This design was run with a modified .lib file in place of the original IHP SG13G2 PDK's. Gate delays, capacitances and power were changed (see the excerpt below), so these are not the results of the original IHP SG13G2. The PDK's .lef, .gds and wire RC files are unchanged.

===== src/rtl/sync_fifo_flags.sv =====
// sync_fifo_flags: single-clock FIFO with occupancy, almost-full/empty flags and overflow/underflow pulses.
// Define FIFO_FWFT_EN for first-word-fall-through reads; the default is a registered read.
module sync_fifo_flags #(
    parameter int DATA_WIDTH = 8,
    parameter int DEPTH      = 8,
    parameter int AF_THRESH  = DEPTH - 1,
    parameter int AE_THRESH  = 1
) (
    input  logic                         clk,
    input  logic                         rst_n,
    input  logic                         w_en,
    input  logic [DATA_WIDTH-1:0]        data_in,
    input  logic                         r_en,
    output logic [DATA_WIDTH-1:0]        data_out,
    output logic                         full,
    output logic                         empty,
    output logic                         almost_full,
    output logic                         almost_empty,
    output logic [$clog2(DEPTH+1)-1:0]   count,
    output logic                         overflow,
    output logic                         underflow
);
    localparam int PW = (DEPTH > 1) ? $clog2(DEPTH) : 1;
    localparam int CW = $clog2(DEPTH + 1);

    logic [DATA_WIDTH-1:0] mem [DEPTH];
    logic [PW-1:0]         w_ptr, r_ptr;
    logic                  wr_ok, rd_ok;

    assign full         = count == CW'(DEPTH);
    assign empty        = count == '0;
    assign almost_full  = count >= CW'(AF_THRESH);
    assign almost_empty = count <= CW'(AE_THRESH);
    assign wr_ok        = w_en & ~full;
    assign rd_ok        = r_en & ~empty;

    // Pointers wrap explicitly so DEPTH need not be a power of two.
    always_ff @(posedge clk or negedge rst_n) begin
        if (!rst_n) begin
            w_ptr     <= '0;
            r_ptr     <= '0;
            count     <= '0;
            overflow  <= 1'b0;
            underflow <= 1'b0;
        end else begin
            overflow  <= w_en & full;
            underflow <= r_en & empty;
            if (wr_ok) w_ptr <= (w_ptr == PW'(DEPTH - 1)) ? '0 : w_ptr + 1'b1;
            if (rd_ok) r_ptr <= (r_ptr == PW'(DEPTH - 1)) ? '0 : r_ptr + 1'b1;
            if (wr_ok != rd_ok) count <= wr_ok ? count + 1'b1 : count - 1'b1;
        end
    end

    always_ff @(posedge clk) begin
        if (wr_ok) mem[w_ptr] <= data_in;
    end

`ifdef FIFO_FWFT_EN
    assign data_out = empty ? '0 : mem[r_ptr];
`else
    always_ff @(posedge clk or negedge rst_n) begin
        if (!rst_n) data_out <= '0;
        else if (rd_ok) data_out <= mem[r_ptr];
    end
`endif
endmodule


===== config.mk =====
export PLATFORM = ihp-sg13g2
export DESIGN_NAME = sync_fifo_flags
export DESIGN_NICKNAME = d
export VERILOG_FILES = /design/src/rtl/sync_fifo_flags.sv
export SDC_FILE = /design/constraint.sdc
export NUM_CORES = 1
export LEC_CHECK = 0
export BUFFER_PORTS_ARGS = -buffer_cell sg13g2_buf_2
export CORE_MARGIN = 17
export CORE_UTILIZATION = 30
export DETAILED_ROUTE_END_ITERATION = 16
export LIB_FILES = /design/modified/sg13g2_stdcell_typ_1p20V_25C.lib
export PLACE_DENSITY = 0.47
export SYNTH_ARGS = -nofsm -noshare
export SYNTH_HDL_FRONTEND = slang
export SYNTH_SLANG_ARGS = --single-unit

===== constraint.sdc =====
create_clock -name clk -period 1.08 [get_ports clk]
set_input_delay 0.216 -clock clk [delete_from_list [all_inputs] [get_ports clk]]
set_output_delay 0.216 -clock clk [all_outputs]
set_load 0.05 [all_outputs]

===== ihp-sg13g2_excerpts/config.mk =====
# From ihp-sg13g2/config.mk (excerpt)
# A value set with ?= is a default, which the design's own settings replace.
export DONT_USE_CELLS += \
sg13g2_lgcp_1 \
sg13g2_sighold \
sg13g2_slgcp_1 \
sg13g2_dfrbp_2
export IO_PLACER_V ?= Metal2
export IO_PLACER_H ?= Metal3
export MIN_ROUTING_LAYER    ?= Metal2
export MAX_ROUTING_LAYER    ?= Metal5

===== ihp-sg13g2_excerpts/tech.lef =====
# From ihp-sg13g2/lef/sg13g2_tech.lef (excerpt)
LAYER Metal1
  TYPE ROUTING ;
  DIRECTION HORIZONTAL ;
  PITCH 0.42 ;
  WIDTH 0.16 ;
END Metal1
LAYER Metal2
  TYPE ROUTING ;
  DIRECTION VERTICAL ;
  PITCH 0.48 ;
  WIDTH 0.20 ;
END Metal2
LAYER Metal3
  TYPE ROUTING ;
  DIRECTION HORIZONTAL ;
  PITCH 0.42 ;
  WIDTH 0.20 ;
END Metal3
LAYER Metal4
  TYPE ROUTING ;
  DIRECTION VERTICAL ;
  PITCH 0.48 ;
  WIDTH 0.20 ;
END Metal4
LAYER Metal5
  TYPE ROUTING ;
  DIRECTION HORIZONTAL ;
  PITCH 0.42 ;
  WIDTH 0.20 ;
END Metal5
# From ihp-sg13g2/lef/sg13g2_stdcell.lef (excerpt)
SITE CoreSite
  CLASS CORE ;
  SIZE 0.48 BY 3.78 ;
END CoreSite

===== ihp-sg13g2_excerpts/setRC.tcl =====
# From ihp-sg13g2/setRC.tcl (excerpt)
# kohm/um and pF/um, for estimates until the routed wires are extracted.
set_layer_rc -layer Metal2 -resistance 2.53519E-03 -capacitance 1.69121E-04
set_layer_rc -layer Metal3 -resistance 1.54329E-03 -capacitance 1.82832E-04
set_layer_rc -layer Metal4 -resistance 6.31424E-04 -capacitance 1.66454E-04
set_layer_rc -layer Metal5 -resistance 6.84051E-04 -capacitance 8.57431E-05
set_wire_rc -signal -resistance 2.07259E-03 -capacitance 1.73072E-04
set_wire_rc -clock -resistance 2.48603E-03 -capacitance 1.44812E-04

===== ihp-sg13g2_excerpts/modified/cells.lib =====
/* Modified .lib (not the original IHP SG13G2 values) */
/* Excerpt of the modified library that the flow read. Cells: for some kinds of gate, the type with
   the most total area after synthesis of run 1. It also covers part of the worst setup path after
   layout of run 1. Some of that path's arcs have their delay table, with only the index points near
   the path's slews and loads. The other tables are samples, cut to their first index points. Other
   cells, attributes and tables are omitted. */
/* /design/modified/sg13g2_stdcell_typ_1p20V_25C.lib (modified) */
library (sg13g2_stdcell_typ_1p20V_25C) {
  delay_model : table_lookup;
  capacitive_load_unit (1,pf);
  leakage_power_unit : "1pW";
  time_unit : "1ns";
  voltage_unit : "1V";
  nom_voltage : 1.2;
  power_lut_template (POWER_7x7ds1) {
    variable_1 : input_transition_time;
    variable_2 : total_output_net_capacitance;
  }
  lu_table_template (TIMING_DELAY_7x7ds1) {
    variable_1 : input_net_transition;
    variable_2 : total_output_net_capacitance;
  }
  power_lut_template (passive_POWER_7x1ds1) {
    variable_1 : input_transition_time;
  }
  cell (sg13g2_a21oi_1) {
    area : 9.072;
    cell_leakage_power : 68.6862;
    pin (Y) {
      direction : "output";
      function : "!((A1*A2)+B1)";
      max_capacitance : 0.3;
      timing () {
        related_pin : "A1";
        timing_sense : negative_unate;
        timing_type : combinational;
        cell_rise (TIMING_DELAY_7x7ds1) {
          index_1 ("0.0186, 0.0966");
          index_2 ("0.001, 0.0234, 0.039");
          values ( \
            "0.0487866, 0.185851, 0.279485", \
            "0.0755537, 0.219608, 0.313684" \
          );
        }
      }
    }
    pin (A1) {
      direction : "input";
      capacitance : 0.00271253;
    }
    pin (A2) {
      direction : "input";
      capacitance : 0.00274454;
    }
    pin (B1) {
      direction : "input";
      capacitance : 0.00259046;
    }
  }
  cell (sg13g2_and3_1) {
    area : 12.7008;
    cell_leakage_power : 99.7302;
    pin (X) {
      direction : "output";
      function : "(A*B*C)";
      max_capacitance : 0.3;
      timing () {
        related_pin : "A";
        timing_sense : positive_unate;
        timing_type : combinational;
        cell_rise (TIMING_DELAY_7x7ds1) {
          index_1 ("0.0186, 0.0966");
          index_2 ("0.001, 0.0234");
          values ( \
            "0.0827084, 0.152267", \
            "0.111964, 0.181993" \
          );
        }
      }
    }
    pin (A) {
      direction : "input";
      capacitance : 0.00245965;
    }
    pin (B) {
      direction : "input";
      capacitance : 0.00243898;
    }
    pin (C) {
      direction : "input";
      capacitance : 0.00244681;
    }
  }
  cell (sg13g2_buf_2) {
    area : 9.072;
    pin (X) {
      direction : "output";
      function : "A";
      max_capacitance : 0.6;
      timing () {
        related_pin : "A";
        timing_sense : positive_unate;
        timing_type : combinational;
        cell_rise (TIMING_DELAY_7x7ds1) {
          index_1 ("0.0966, 0.174");
          index_2 ("0.001, 0.0468, 0.078");
          values ( \
            "0.1066, 0.187784, 0.237622", \
            "0.134216, 0.217089, 0.267003" \
          );
        }
      }
    }
    pin (A) {
      direction : "input";
      capacitance : 0.00233114;
    }
  }
  cell (sg13g2_buf_8) {
    area : 23.5872;
    cell_leakage_power : 588.787;
    pin (X) {
      direction : "output";
      function : "A";
      max_capacitance : 2.4;
      timing () {
        related_pin : "A";
        timing_sense : positive_unate;
        timing_type : combinational;
        cell_rise (TIMING_DELAY_7x7ds1) {
          index_1 ("0.0186, 0.0966");
          index_2 ("0.001, 0.1872");
          values ( \
            "0.0636923, 0.146731", \
            "0.106793, 0.191172" \
          );
        }
        cell_fall (TIMING_DELAY_7x7ds1) {
          index_1 ("0.0186, 0.0966");
          index_2 ("0.001, 0.1872");
          values ( \
            "0.0718665, 0.146586", \
            "0.114226, 0.190324" \
          );
        }
      }
    }
    pin (A) {
      direction : "input";
      capacitance : 0.00762354;
    }
  }
  cell (sg13g2_dfrbpq_1) {
    area : 48.9888;
    cell_leakage_power : 433.939;
    pin (Q) {
      direction : "output";
      function : "IQ";
      max_capacitance : 0.3;
    }
    pin (CLK) {
      direction : "input";
      capacitance : 0.0026312;
      internal_power () {
        rise_power (passive_POWER_7x1ds1) {
          index_1 ("0.0186, 0.0966, 0.174");
          values ( \
            "0.00729089, 0.00703593, 0.00705335" \
          );
        }
      }
    }
    pin (D) {
      direction : "input";
      capacitance : 0.00134864;
    }
    pin (RESET_B) {
      direction : "input";
      capacitance : 0.00483233;
    }
    ff (IQ,IQN) {
      clear : "RESET_B'";
      clocked_on : "CLK";
      next_state : "D";
    }
  }
  cell (sg13g2_dfrbpq_2) {
    area : 50.8032;
    pin (Q) {
      direction : "output";
      function : "IQ";
      max_capacitance : 0.6;
      timing () {
        related_pin : "CLK";
        timing_sense : non_unate;
        timing_type : rising_edge;
        cell_fall (TIMING_DELAY_7x7ds1) {
          index_1 ("0.0186, 0.0966");
          index_2 ("0.001, 0.0468");
          values ( \
            "0.133437, 0.183335", \
            "0.163498, 0.213339" \
          );
        }
      }
    }
    pin (CLK) {
      direction : "input";
      capacitance : 0.00264011;
    }
    pin (D) {
      direction : "input";
      capacitance : 0.00135212;
    }
    pin (RESET_B) {
      direction : "input";
      capacitance : 0.00487418;
    }
    ff (IQ,IQN) {
      clear : "RESET_B'";
      clocked_on : "CLK";
      next_state : "D";
    }
  }
  cell (sg13g2_inv_1) {
    area : 5.4432;
    cell_leakage_power : 46.6224;
    pin (Y) {
      direction : "output";
      function : "!(A)";
      max_capacitance : 0.3;
      timing () {
        related_pin : "A";
        timing_sense : negative_unate;
        timing_type : combinational;
        cell_rise (TIMING_DELAY_7x7ds1) {
          index_1 ("0.0186, 0.0966, 0.174");
          index_2 ("0.001, 0.0234, 0.039");
          values ( \
            "0.0238551, 0.0984804, 0.148639", \
            "0.0462067, 0.14776, 0.199917", \
            "0.0573728, 0.186795, 0.245035" \
          );
        }
      }
    }
    pin (A) {
      direction : "input";
      capacitance : 0.00295347;
    }
  }
  cell (sg13g2_mux2_1) {
    area : 18.144;
    cell_leakage_power : 167.511;
    pin (X) {
      direction : "output";
      function : "(!S*A0)+(S*A1)";
      max_capacitance : 0.3;
      timing () {
        related_pin : "A0";
        timing_sense : positive_unate;
        timing_type : combinational;
        cell_rise (TIMING_DELAY_7x7ds1) {
          index_1 ("0.0186, 0.0966, 0.174");
          index_2 ("0.001, 0.0234, 0.039");
          values ( \
            "0.103424, 0.195873, 0.253983", \
            "0.149915, 0.242799, 0.301036", \
            "0.181552, 0.275605, 0.334029" \
          );
        }
      }
      internal_power () {
        related_pin : "S";
        rise_power (POWER_7x7ds1) {
          index_1 ("0.0186, 0.0966, 0.174");
          index_2 ("0.001, 0.0234, 0.039");
          values ( \
            "0.00762449, 0.00794419, 0.00796729", \
            "0.00754776, 0.00785125, 0.00790031", \
            "0.00752155, 0.00776557, 0.00781732" \
          );
        }
      }
    }
    pin (A0) {
      direction : "input";
      capacitance : 0.00280836;
    }
    pin (A1) {
      direction : "input";
      capacitance : 0.00291346;
    }
    pin (S) {
      direction : "input";
      capacitance : 0.00510081;
    }
  }
  cell (sg13g2_nand2b_1) {
    area : 9.072;
    cell_leakage_power : 60.4505;
    pin (Y) {
      direction : "output";
      function : "!(!A_N*B)";
      max_capacitance : 0.3;
      timing () {
        related_pin : "A_N";
        timing_sense : positive_unate;
        timing_type : combinational;
        cell_rise (TIMING_DELAY_7x7ds1) {
          index_1 ("0.0186, 0.0966");
          index_2 ("0.001, 0.0234");
          values ( \
            "0.0666751, 0.150481", \
            "0.109365, 0.193901" \
          );
        }
      }
    }
    pin (A_N) {
      direction : "input";
      capacitance : 0.0024664;
    }
    pin (B) {
      direction : "input";
      capacitance : 0.00332791;
    }
  }
  cell (sg13g2_nor2_1) {
    area : 7.2576;
    cell_leakage_power : 63.0219;
    pin (Y) {
      direction : "output";
      function : "!(A+B)";
      max_capacitance : 0.3;
    }
    pin (A) {
      direction : "input";
      capacitance : 0.0026758;
    }
    pin (B) {
      direction : "input";
      capacitance : 0.00256877;
    }
  }
  cell (sg13g2_nor4_2) {
    area : 21.7728;
    pin (Y) {
      direction : "output";
      function : "!(A+B+C+D)";
      max_capacitance : 0.6;
      timing () {
        related_pin : "A";
        timing_sense : negative_unate;
        timing_type : combinational;
        cell_rise (TIMING_DELAY_7x7ds1) {
          index_1 ("0.0186, 0.0966");
          index_2 ("0.001, 0.0468");
          values ( \
            "0.0889632, 0.308891", \
            "0.109328, 0.329696" \
          );
        }
      }
    }
    pin (A) {
      direction : "input";
      capacitance : 0.00506781;
    }
    pin (B) {
      direction : "input";
      capacitance : 0.0050311;
    }
    pin (C) {
      direction : "input";
      capacitance : 0.00499141;
    }
    pin (D) {
      direction : "input";
      capacitance : 0.00486989;
    }
  }
  cell (sg13g2_o21ai_1) {
    area : 9.072;
    cell_leakage_power : 110.177;
    pin (Y) {
      direction : "output";
      function : "!((A1+A2)*B1)";
      max_capacitance : 0.3;
      timing () {
        related_pin : "A1";
        timing_sense : negative_unate;
        timing_type : combinational;
        cell_rise (TIMING_DELAY_7x7ds1) {
          index_1 ("0.0186, 0.0966, 0.174");
          index_2 ("0.001, 0.0234");
          values ( \
            "0.0648363, 0.216918", \
            "0.0924879, 0.248351", \
            "0.110467, 0.275252" \
          );
        }
      }
      internal_power () {
        related_pin : "B1";
        rise_power (POWER_7x7ds1) {
          index_1 ("0.0186, 0.0966, 0.174");
          index_2 ("0.001, 0.0234");
          values ( \
            "0.00131187, 0.00170969", \
            "0.00119306, 0.00152686", \
            "0.00130792, 0.0014148" \
          );
        }
      }
    }
    pin (A1) {
      direction : "input";
      capacitance : 0.00289953;
    }
    pin (A2) {
      direction : "input";
      capacitance : 0.00287292;
    }
    pin (B1) {
      direction : "input";
      capacitance : 0.00276028;
    }
  }
  cell (sg13g2_or2_1) {
    area : 9.072;
    cell_leakage_power : 103.406;
    pin (X) {
      direction : "output";
      function : "(A+B)";
      max_capacitance : 0.3;
      timing () {
        related_pin : "A";
        timing_sense : positive_unate;
        timing_type : combinational;
        cell_rise (TIMING_DELAY_7x7ds1) {
          index_1 ("0.0186, 0.0966, 0.174");
          index_2 ("0.001, 0.0234");
          values ( \
            "0.0462207, 0.10032", \
            "0.0766949, 0.131223", \
            "0.0963475, 0.151588" \
          );
        }
      }
    }
    pin (A) {
      direction : "input";
      capacitance : 0.00261688;
    }
    pin (B) {
      direction : "input";
      capacitance : 0.00243495;
    }
  }
  cell (sg13g2_tiehi) {
    area : 7.2576;
    cell_leakage_power : 38.3236;
    pin (L_HI) {
      direction : "output";
      function : "1";
    }
  }
  cell (sg13g2_xnor2_1) {
    area : 14.5152;
    cell_leakage_power : 105.174;
    pin (Y) {
      direction : "output";
      function : "!(A^B)";
      max_capacitance : 0.3;
      timing () {
        related_pin : "A";
        timing_sense : non_unate;
        timing_type : combinational;
        cell_rise (TIMING_DELAY_7x7ds1) {
          index_1 ("0.0186, 0.0966");
          index_2 ("0.001, 0.0234");
          values ( \
            "0.055484, 0.190143", \
            "0.0835766, 0.222955" \
          );
        }
      }
    }
    pin (A) {
      direction : "input";
      capacitance : 0.00624019;
    }
    pin (B) {
      direction : "input";
      capacitance : 0.00564802;
    }
  }
}

# results with the modified .lib
# The excerpt's cells in the synthesized netlist of run 1
[synth_cells_by_type] lib_cell="dfrbpq_1" count=84 area_um2=4115.1
[synth_cells_by_type] lib_cell="mux2_1" count=64 area_um2=1161.2
[synth_cells_by_type] lib_cell="o21ai_1" count=45 area_um2=408.2
[synth_cells_by_type] lib_cell="nand2b_1" count=38 area_um2=344.7
[synth_cells_by_type] lib_cell="buf_8" count=6 area_um2=141.5
[synth_cells_by_type] lib_cell="xnor2_1" count=6 area_um2=87.1
[synth_cells_by_type] lib_cell="buf_2" count=7 area_um2=63.5
[synth_cells_by_type] lib_cell="and3_1" count=4 area_um2=50.8
[synth_cells_by_type] lib_cell="a21oi_1" count=4 area_um2=36.3
[synth_cells_by_type] lib_cell="nor2_1" count=5 area_um2=36.3
[synth_cells_by_type] lib_cell="or2_1" count=3 area_um2=27.2
[synth_cells_by_type] lib_cell="nor4_2" count=1 area_um2=21.8
[synth_cells_by_type] lib_cell="inv_1" count=3 area_um2=16.3
[synth_cells_by_type] lib_cell="tiehi" count=1 area_um2=7.3
[synth_cells_by_type] lib_cell="other types (15)" count=65 area_um2=858.2
[synth_cells_by_type] lib_cell="all cells" count=336 area_um2=7375.5

# Slew, load and delay along the final worst setup path of run 1
# Loads are pin plus wire capacitance. Wire resistance can move a delay away from a plain table lookup.
[layout_path_start] path_kind="register to output" launch_clock_arrival_ns=0.3312
[layout_arcs] lib_cell="dfrbpq_2" pins="CLK->Q" edge_in_out="rise->fall" input_wire_delay_ns=0.0000 input_transition_ns=0.0330 output_load_pF=0.0147 arc_delay_ns=0.1538 t_out_ns=0.4851
[layout_arcs] lib_cell="buf_8" pins="A->X" edge_in_out="fall->fall" input_wire_delay_ns=0.0001 input_transition_ns=0.0284 output_load_pF=0.0218 arc_delay_ns=0.0855 t_out_ns=0.5706
[layout_arcs] lib_cell="nor4_2" pins="A->Y" edge_in_out="fall->rise" input_wire_delay_ns=0.0002 input_transition_ns=0.0270 output_load_pF=0.0082 arc_delay_ns=0.1258 t_out_ns=0.6966
[layout_arcs] lib_cell="buf_2" pins="A->X" edge_in_out="rise->rise" input_wire_delay_ns=0.0000 input_transition_ns=0.1024 output_load_pF=0.0122 arc_delay_ns=0.1286 t_out_ns=0.8252
[layout_arcs] lib_cell="buf_8" pins="A->X" edge_in_out="rise->rise" input_wire_delay_ns=0.0001 input_transition_ns=0.0439 output_load_pF=0.0567 arc_delay_ns=0.1020 t_out_ns=0.9273
[layout_capture] arrival_ns=0.9287 required_ns=0.8640 path_slack_ns=-0.0647

# results with the modified .lib
==> run metrics, run 1 <==
Final WS setup -64.72 ps; synth top area cells dfrbpq_1 56%, mux2_1 16%, o21ai_1 5.5%, nand2b_1 4.7%, mux4_1 4.1%; crit path from count[0]$_DFFE_PN0P_; Slew @ Worst Pin 181.3 ps; share of the synthesized area in the top cell type between 50 and 60%; Final Power 12.18 mW; leakage power 646.7 nW; pins over their fanout limit 1; io pins 30; CTS Buffer Depth 2; status finished, violations left; crit path cell chain buf_8, nor4_2, buf_2, buf_8; # rows 40; Clock Latency Late Sink approximately 330 ps; clock root buffer buf_8; Clock Skews about 12 ps; # diodes 0; Final Hold Vio Count 0; FMAX around 870 MHz; arrival time worst endpoint 930 ps; CP max FO 5; Yosys warning count 1; Detailed Routing Iterations Pass 1 4; IO Port Bufs 29; max cap viols 0; Hold Path Class input port to async pin; most frequent cells in the layout 80 x dfrbpq_1, 64 x mux2_1, 64 x tiehi; Req. time, crit path 860 ps; final setup violation count 28; vias in the first global route approximately 3,000; Clock Sink Count 84; Metal4 Usage GRT 0%; clk slew on worst S/H paths 30 ps; drt drc 0; Peak VDD IR around 17 mV; max-slew violations 0; pin count of the biggest net entering global routing 17; worst r2r path cells 6; Place WS -165.7 ps; via count 2,725; H-Tree Depth 4; wire length per cell 26.36 um; GRT Total Usage under 10%; Metal2 Track Usage GR 12.26%; DR iter-0 viols between 100 and 150; utilization after layout 41.08%; WL final 13,020 um; dpl hpwl between 9000 and 10,000 um; FF+latch count, synth 84; CTS Buf Count 17; Die H approximately 190 um; grt total ovfl 0; Comb power frac between 30% and 40%; Final min period 1145 ps; share of layout cells above drive strength 1 22.27%; critical path class flip-flop to output port; CP Launch Type flip-flop; switching share of power between 20% and 30%; Reg area 4122 sq um; CP endpoint empty; Nets approximately 500; Max stage delay on crit path roughly 150 ps; Avg Vias per Cell 5.516; CP most frequent cell buf_8; Metal3 Use GR 8.492%; CP max-delay cell dfrbpq_2; Core Area 23,660 sq um; TNS Setup -522.2 ps; Switch Pwr 3.573 mW; relative slew slack slightly above 90%; Post-CTS Hold Buffers 0; sequential power share 38.9%; Detail Route Antenna Nets 0; initial antenna violation count 0; failing checks max-fanout violations, negative setup slack; Starting Density a little under a third; P_int ~8.6 mW; leading cell type in the layout, fill and taps excluded dfrbpq_1; Mapped Area 7376 sq um; die width 190.8 um; Multi-input gate area 2863 sq um; Die Area 36,400 sq um; area leader, netlist dfrbpq_1; tap cell count 0; Seq/Total Area, Yosys a little under three fifths; RePlAce Congestion 0.4497; Netlist cell types 29; Area Growth Syn to Fin 31.78%; R2R Path End mem[7][0]$_DFFE_PP_; FILL cells ~1,400; Final Cycle Share 106.0%; RSZ-0062 raised after global routing true; GRT Max-Usage Layer Metal2; Reg2Reg Launch Point count[1]$_DFFE_PN0P_; syn avg cell area approximately 22 sq um; cell count after synthesis 336; CTS tree built; crit path capture type output port; PD cells 1253 nW/um^2; first-pass GRT wire length approximately 20,000 um; FF-to-FF setup slack -30 ps; clock share of power 24.8%
power by group through the flow:
stage	clock, mW	sequential [mW]	combinational [mW]
CTS	3.09	4.75	4.26
floorplan	0	4.87	2.55
global route	3.22	4.88	4.84
global placement	0	4.76	3.88
finish	3.03	4.73	4.42
detailed placement	0	4.76	3.91
metrics by stage:
step | instance area (sq um) | hold WS, ps | instances
2_1_floorplan | 7844 | 252.3 | 399
3_3_place_gp | 8373 | 236.4 | 445
3_5_place_dp | 8373 | 239.9 | 445
4_1_cts | 9546 | 67.73 | 490
5_1_grt | 9720 | 59.16 | 494
6_report | 9720 | 94.26 | 494
synth_stat cells, drive strengths merged:
master  instances
o21ai          45
a21o            2
buf            33
and2            4
tiehi           1
and4            2
dfrbpq         84
nand3           5
or2             3
nand4           3
xor2            1
nand2b         39
nor4            1
mux2           64
xnor2           6
nand2          14
nor3            2
a21oi           5
nor2b           2
and3            4
nor2            5
inv             3
mux4            8
kinds of logic after synthesis:
kind of cell	Yosys count	share of synthesized area, %
flip-flops	84	55.79
other	1	0.09840
XOR/XNOR	7	1.378
AO/OA/AOI/OAI	52	6.568
multiplexers	72	19.88
buffers and inverters	36	5.658
AND/OR/NAND/NOR	84	10.63
layout make-up:
cell class / count / area share (%)
Clock buffer: 20 / 7.934
Clock inverter: 12 / 0.6720
Inverter: 3 / 0.1680
Multi-Input combinational cell: 215 / 29.46
Sequential cell: 84 / 42.41
Tie cell: 64 / 4.779
Timing Repair Buffer: 96 / 14.58
critical path: cells and delay by family (launching register included):
| kind | cells | cell delay [ps] |
|---|---|---|
| simple gates | 1 | 130 |
| flops | 1 | 150 |
| buf+inv | 3 | 320 |
worst min path at each step:
stage	start	to	slack, ps	depth (start not counted)
after global placement	data_out[0]$_DFFE_PN0P_	data_out[0]$_DFFE_PN0P_	240	2
after floorplan	w_ptr[1]$_DFFE_PN0P_	w_ptr[1]$_DFFE_PN0P_	250	1
after global routing	rst_n	data_out[5]$_DFFE_PN0P_	60	1
final	rst_n	data_out[5]$_DFFE_PN0P_	90	1
after detailed placement	data_out[0]$_DFFE_PN0P_	data_out[0]$_DFFE_PN0P_	240	2
after CTS	rst_n	data_out[5]$_DFFE_PN0P_	70	1
sequential cells by signal, indices dropped and copies added, names as in the netlist:
signal     count
mem           64
data_out       8
count          4
r_ptr          3
w_ptr          3
overflow       1
underflow      1
routing by layer:
metal   vias up  routed length [um]
Metal5        -                   9
Metal4        4                 100
Metal3       25                5881
Metal2     1212                7031
Metal1     1484                   -
what timing repair did:
action                                  4_1_cts  5_1_grt
gates resized for setup                      42       17
pin swaps                                     9       12
endpoints found under the setup margin       54       79
setup buffers                                13        7
Power figures use the tool's default switching activity.
==> run 2, diff against run 1 <==
--- a/config.mk
+++ b/config.mk
@@ -8,6 +8,7 @@
 export BUFFER_PORTS_ARGS = -buffer_cell sg13g2_buf_2
 export CORE_MARGIN = 17
 export CORE_UTILIZATION = 30
+export CTS_BUF_LIST = sg13g2_buf_16
 export DETAILED_ROUTE_END_ITERATION = 16
 export LIB_FILES = /design/modified/sg13g2_stdcell_typ_1p20V_25C.lib
 export PLACE_DENSITY = 0.47
# results with the modified .lib
==> run metrics, run 2 (synthesis results as in run 1) <==
final instance area roughly 9500 sq um; clk slew on worst S/H paths 30 ps; Die H 190.8 um; Detail Route Antenna Nets 0; Clock Skews 7.907 ps; Die Area roughly 36,000 sq um; Starting Density 31.17%; crit path cell chain nor3_2, a21oi_2, buf_2, and4_2, buf_8, mux2_1; GRT Total Usage 4.990%; io pins 30; Post-CTS Hold Buffers 0; top flop regs mem (64), data_out (8), count (4); CTS Buf Count 17; vias in the first global route between 2,000 and 3,000; grt total ovfl 0; drt drc 0; # rows 40; max reg flops 64; Max stage delay on crit path between 200 and 250 ps; final setup violation count 18; Detailed Routing Iterations Pass 1 4; first-pass GRT wire length 19,960 um; FMAX slightly above 900 MHz; via count 2,662; Final Power 11.91 mW; Req. time, crit path 1220 ps; leading cell type in the layout, fill and taps excluded dfrbpq_1; share of layout cells above drive strength 1 a little over a fifth; largest reg by FF count mem; Hold Path Class input port to async pin; CTS tree built; pin count of the biggest net entering global routing 17; Final min period 1094 ps; crit path capture type flip-flop; max-slew violations 0; die width between 150 and 200 um; max cap viols 0; critical path class flip-flop to flip-flop; CP max FO 7; Slew @ Worst Pin 173.7 ps; DR iter-0 viols 134; status finished, violations left; pins over their fanout limit 1; arrival time worst endpoint 1230 ps; Core Area roughly 24,000 sq um; Final Hold Vio Count 0; Peak VDD IR between 15 and 20 mV; Final Cycle Share 101.3%; CTS Buffer Depth 2; RSZ-0062 raised after global routing true; Inst Count DP between 400 and 500; Clock Sink Count 84; CP max-delay cell mux2_1; H-Tree Depth 4; Post-Layout Cell Count approximately 480; Area Growth Syn to Fin 28.81%; PD cells 1253 nW/um^2; relative slew slack 93.07%; worst r2r path cells 6; clock root buffer buf_16; most frequent cells in the layout 80 x dfrbpq_1, 64 x mux2_1, 64 x tiehi; Avg Vias per Cell 5.500; wire length per cell about 26 um; FF-to-FF setup slack -10 ps; failing checks max-fanout violations, negative setup slack; RePlAce Congestion 0.4497; dpl hpwl 9214 um; Placed Area 8373 sq um; Final WS setup -14.37 ps; IO Port Bufs 29; Clock Latency Late Sink 240 ps; tap cell count 0; # diodes 0; TNS Setup -104.5 ps; CP Launch Type flip-flop; Nets 483; leakage power between 600 and 700 nW; utilization after layout 40.15%; initial antenna violation count 0; WL final 12,720 um
## run 2: cell count changes in the layout (fill, tap and decap cells not counted)
cell / previous run / this run
nand2_1: 10 / 13
buf_16: 20 / 18
and3_2: 2 / 1
buf_2: 37 / 42
nand2_2: 4 / 1
buf_1: 24 / 12
inv_2: 0 / 1
inv_1: 15 / 17
and3_1: 2 / 3
buf_8: 29 / 25
## run 2: worst paths after layout
path / start / end
worst max-delay path: count[1]$_DFFE_PN0P_ / mem[7][7]$_DFFE_PP_
worst min-delay path: rst_n / data_out[5]$_DFFE_PN0P_
worst max register to register: count[1]$_DFFE_PN0P_ / mem[7][7]$_DFFE_PP_
worst min register to register: data_out[5]$_DFFE_PN0P_ / data_out[5]$_DFFE_PN0P_
max in group asynchronous: rst_n / data_out[0]$_DFFE_PN0P_
min in group clk: r_en / underflow$_DFF_PN0_
## run 2: per-layer routing
| metal | wire length [um] | up-vias | GRT usage [%] |
|---|---|---|---|
| Metal5 | 0 | - | 0 |
| Metal4 | 106 | 0 | 0 |
| Metal3 | 5839 | 23 | 8.482 |
| Metal2 | 6769 | 1181 | 11.81 |
| Metal1 | - | 1458 | - |
## run 2: worst max-delay path: cells and delay by family, from the launching register on
kind	cells	cell delay, ps
AOI/OAI and AO/OA	1	160
and+or+nand+nor	2	220
muxes	1	210
DFF	1	150
buffers and inverters	2	250
## run 2: final cells by class
class	instances	area (sq um)
clock buffer	17	771.1
sequential	84	4122
clock inverter	15	81.65
inverter	3	18.14
tie	64	464.5
multi-input combinational	215	2852
fill	1435	14160
timing repair buffer	86	1190
## run 2: through the flow
stage / setup WS, ps / hold slack [ps]
detailed placement: -165.7 / 239.9
global route: -82.67 / 156.0
global placement: -150.7 / 236.4
CTS: -41.04 / 151.1
floorplan: -215.2 / 252.3
finish: -14.37 / 184.2
## run 2: repair_timing
| action | 4_1_cts | 5_1_grt |
|---|---|---|
| pin swaps | 5 | 6 |
| setup buffers | 4 | 4 |
| hold endpoints to repair | 0 | 0 |
| resized for setup | 30 | 12 |
| setup endpoints to repair | 52 | 72 |
## run 2: power by group
part	total, mW	internal (mW)	switching (mW)
clock network	3.04	2.06	0.978
registers	4.72	4.17	0.557
logic	4.14	2.18	1.96
==> run 3, diff against run 2 <==
--- a/config.mk
+++ b/config.mk
@@ -5,6 +5,7 @@
 export SDC_FILE = /design/constraint.sdc
 export NUM_CORES = 1
 export LEC_CHECK = 0
+export ABC_AREA = 1
 export BUFFER_PORTS_ARGS = -buffer_cell sg13g2_buf_2
 export CORE_MARGIN = 17
 export CORE_UTILIZATION = 30
# results with the modified .lib
==> run metrics, run 3 <==
FMAX 937.1 MHz; Req. time, crit path ~860 ps; largest reg by FF count mem; CTS Buf Count 17; Final Cycle Share between 90% and 100%; crit path capture type output port; top-count cell post-synth nor2_2; Die Area 42,260 sq um; tap cell count 0; Clock Latency Late Sink 250 ps; Seq/Total Area, Yosys 46.60%; area leader, netlist dfrbpq_1; most frequent cells after synthesis 140 x nor2_2, 126 x nor2_1, 84 x dfrbpq_1; via count 3,475; max cap viols 0; Area Growth Syn to Fin 16.75%; clk slew on worst S/H paths 30 ps; leakage power 805.8 nW; leading cell type in the layout, fill and taps excluded nor2_2; Netlist cell types 24; vias in the first global route 3,762; GRT Total Usage under 10%; Yosys warning count 1; final setup violation count 0; grt total ovfl 0; dpl hpwl roughly 13,000 um; Clock Skews between 8 and 9 ps; max reg flops 64; FF+latch count, synth 84; pins over their fanout limit 1; hold depth 2; Detail Route Antenna Nets 0; Final Hold Vio Count 0; drt drc 0; arrival time worst endpoint 850 ps; status finished, violations left; clock root buffer buf_16; CTS Buffer Depth 2; share of the synthesized area in the top cell type 46.60%; H-Tree Depth 4; pin count of the biggest net entering global routing 17; TNS Setup 0 ps; # rows 44; Final min period 1067 ps; initial antenna violation count 0; first-pass GRT wire length between 20,000 and 30,000 um; worst r2r path cells 12; DR iter-0 viols 175; IO Port Bufs 29; syn avg cell area 16.69 sq um; Slew @ Worst Pin 210.3 ps; RePlAce Congestion approximately 0.48; cell count after synthesis 529; wire length per cell 24.55 um; synth top area cells dfrbpq_1 47%, nor2_2 17%, nor2_1 10%, nor2b_1 4.5%, buf_16 4.1%; RSZ-0062 raised after global routing true; failing checks max-fanout violations; Detailed Routing Iterations Pass 1 4; die width 205.6 um; CP Launch Type flip-flop; FILL cells 1,853; WL final roughly 17,000 um; top flop regs mem (64), data_out (8), count (4); Nets 675; Mapped Area 8831 sq um; relative slew slack approximately nine tenths; share of layout cells above drive strength 1 34.91%; Clock Sink Count 84; Avg Vias per Cell 5.141; most used flip-flop cell after synthesis dfrbpq_1; max-slew violations 0; # diodes 0; most frequent cells in the layout 145 x nor2_2, 121 x nor2_1, 80 x dfrbpq_1; Hold Path Class input port to flip-flop; io pins 30; WHS 135.7 ps; CP max FO 6; critical path class flip-flop to output port; Peak VDD IR 19.22 mV; Core Area 28,420 sq um; Die H 205.6 um; PD cells 1186 nW/um^2; Starting Density 31.07%; FF-to-FF setup slack 50 ps; CTS tree built
-- run 3: cells by family (layout without fill, tap and decap cells) --
group,Yosys count,after routing,share of synthesized area (%)
compound gates,4,4,0.4109
flops,84,84,46.60
buf+inv,68,152,13.52
simple gates,368,368,38.73
other cells,1,64,0.08219
xor+xnor,4,4,0.6575
-- run 3: where the power goes --
group          internal (mW)  switching, mW
registers               4.14          0.635
logic                   1.79           2.58
clock network           2.06           1.02
total                   7.99           4.23
-- run 3: critical path, stage by stage, from the launching register on --
cell and delay, ps:
dfrbpq_2 150, nor2_2 70, inv_2 50, nor3_2 170, buf_8 160
-- run 3: layout make-up --
cell class | instances | area, sq um | share of cell area (%)
tie | 64 | 464.5 | 4.505
sequential | 84 | 4122 | 39.99
clock buffer | 17 | 771.1 | 7.480
inverter | 42 | 488.1 | 4.734
timing repair buffer | 78 | 838.3 | 8.131
multi-input combinational | 376 | 3544 | 34.37
clock inverter | 15 | 81.65 | 0.7920
-- run 3: timing repair --
item,in CTS,in global routing
setup buffers,0,17
hold endpoints to repair,0,0
pin swaps,1,7
endpoints found under the setup margin,2,64
hold buffers,0,0
gates resized for setup,4,10
-- run 3: routing by layer --
| layer | wire length [um] | vias to the layer above | part of all wire [%] | track usage [%] |
|---|---|---|---|---|
| Metal1 | - | 1919 | - | - |
| Metal2 | 8516 | 1535 | 51 | 12.49 |
| Metal3 | 8006 | 21 | 48 | 9.791 |
| Metal4 | 69 | 0 | 0.42 | 0 |
| Metal5 | 0 | - | 0 | 0 |
-- run 3: final timing paths --
path / from / endpoint
min in group asynchronous: rst_n / count[0]$_DFFE_PN0P_
min: r_en / underflow$_DFF_PN0_
min reg2reg: mem[1][2]$_DFFE_PP_ / mem[1][2]$_DFFE_PP_
max in group asynchronous: rst_n / w_ptr[1]$_DFFE_PN0P_
max: count[1]$_DFFE_PN0P_ / full
max reg2reg: count[1]$_DFFE_PN0P_ / mem[0][2]$_DFFE_PP_
-- run 3: per-stage QoR --
stage               instances  instance area (sq um)  utilization [%]  total power [mW]  setup WS [ps]
floorplan                 592                   9295                -             7.954         -62.77
global placement          628                   9264            32.60             9.054          74.77
detailed placement        628                   9264            32.60             9.077          79.44
CTS                       659                  10130            35.66             12.27          2.930
global route              676                  10310            36.27             13.08         -57.17
finish                    676                  10310            36.27             12.22          12.88
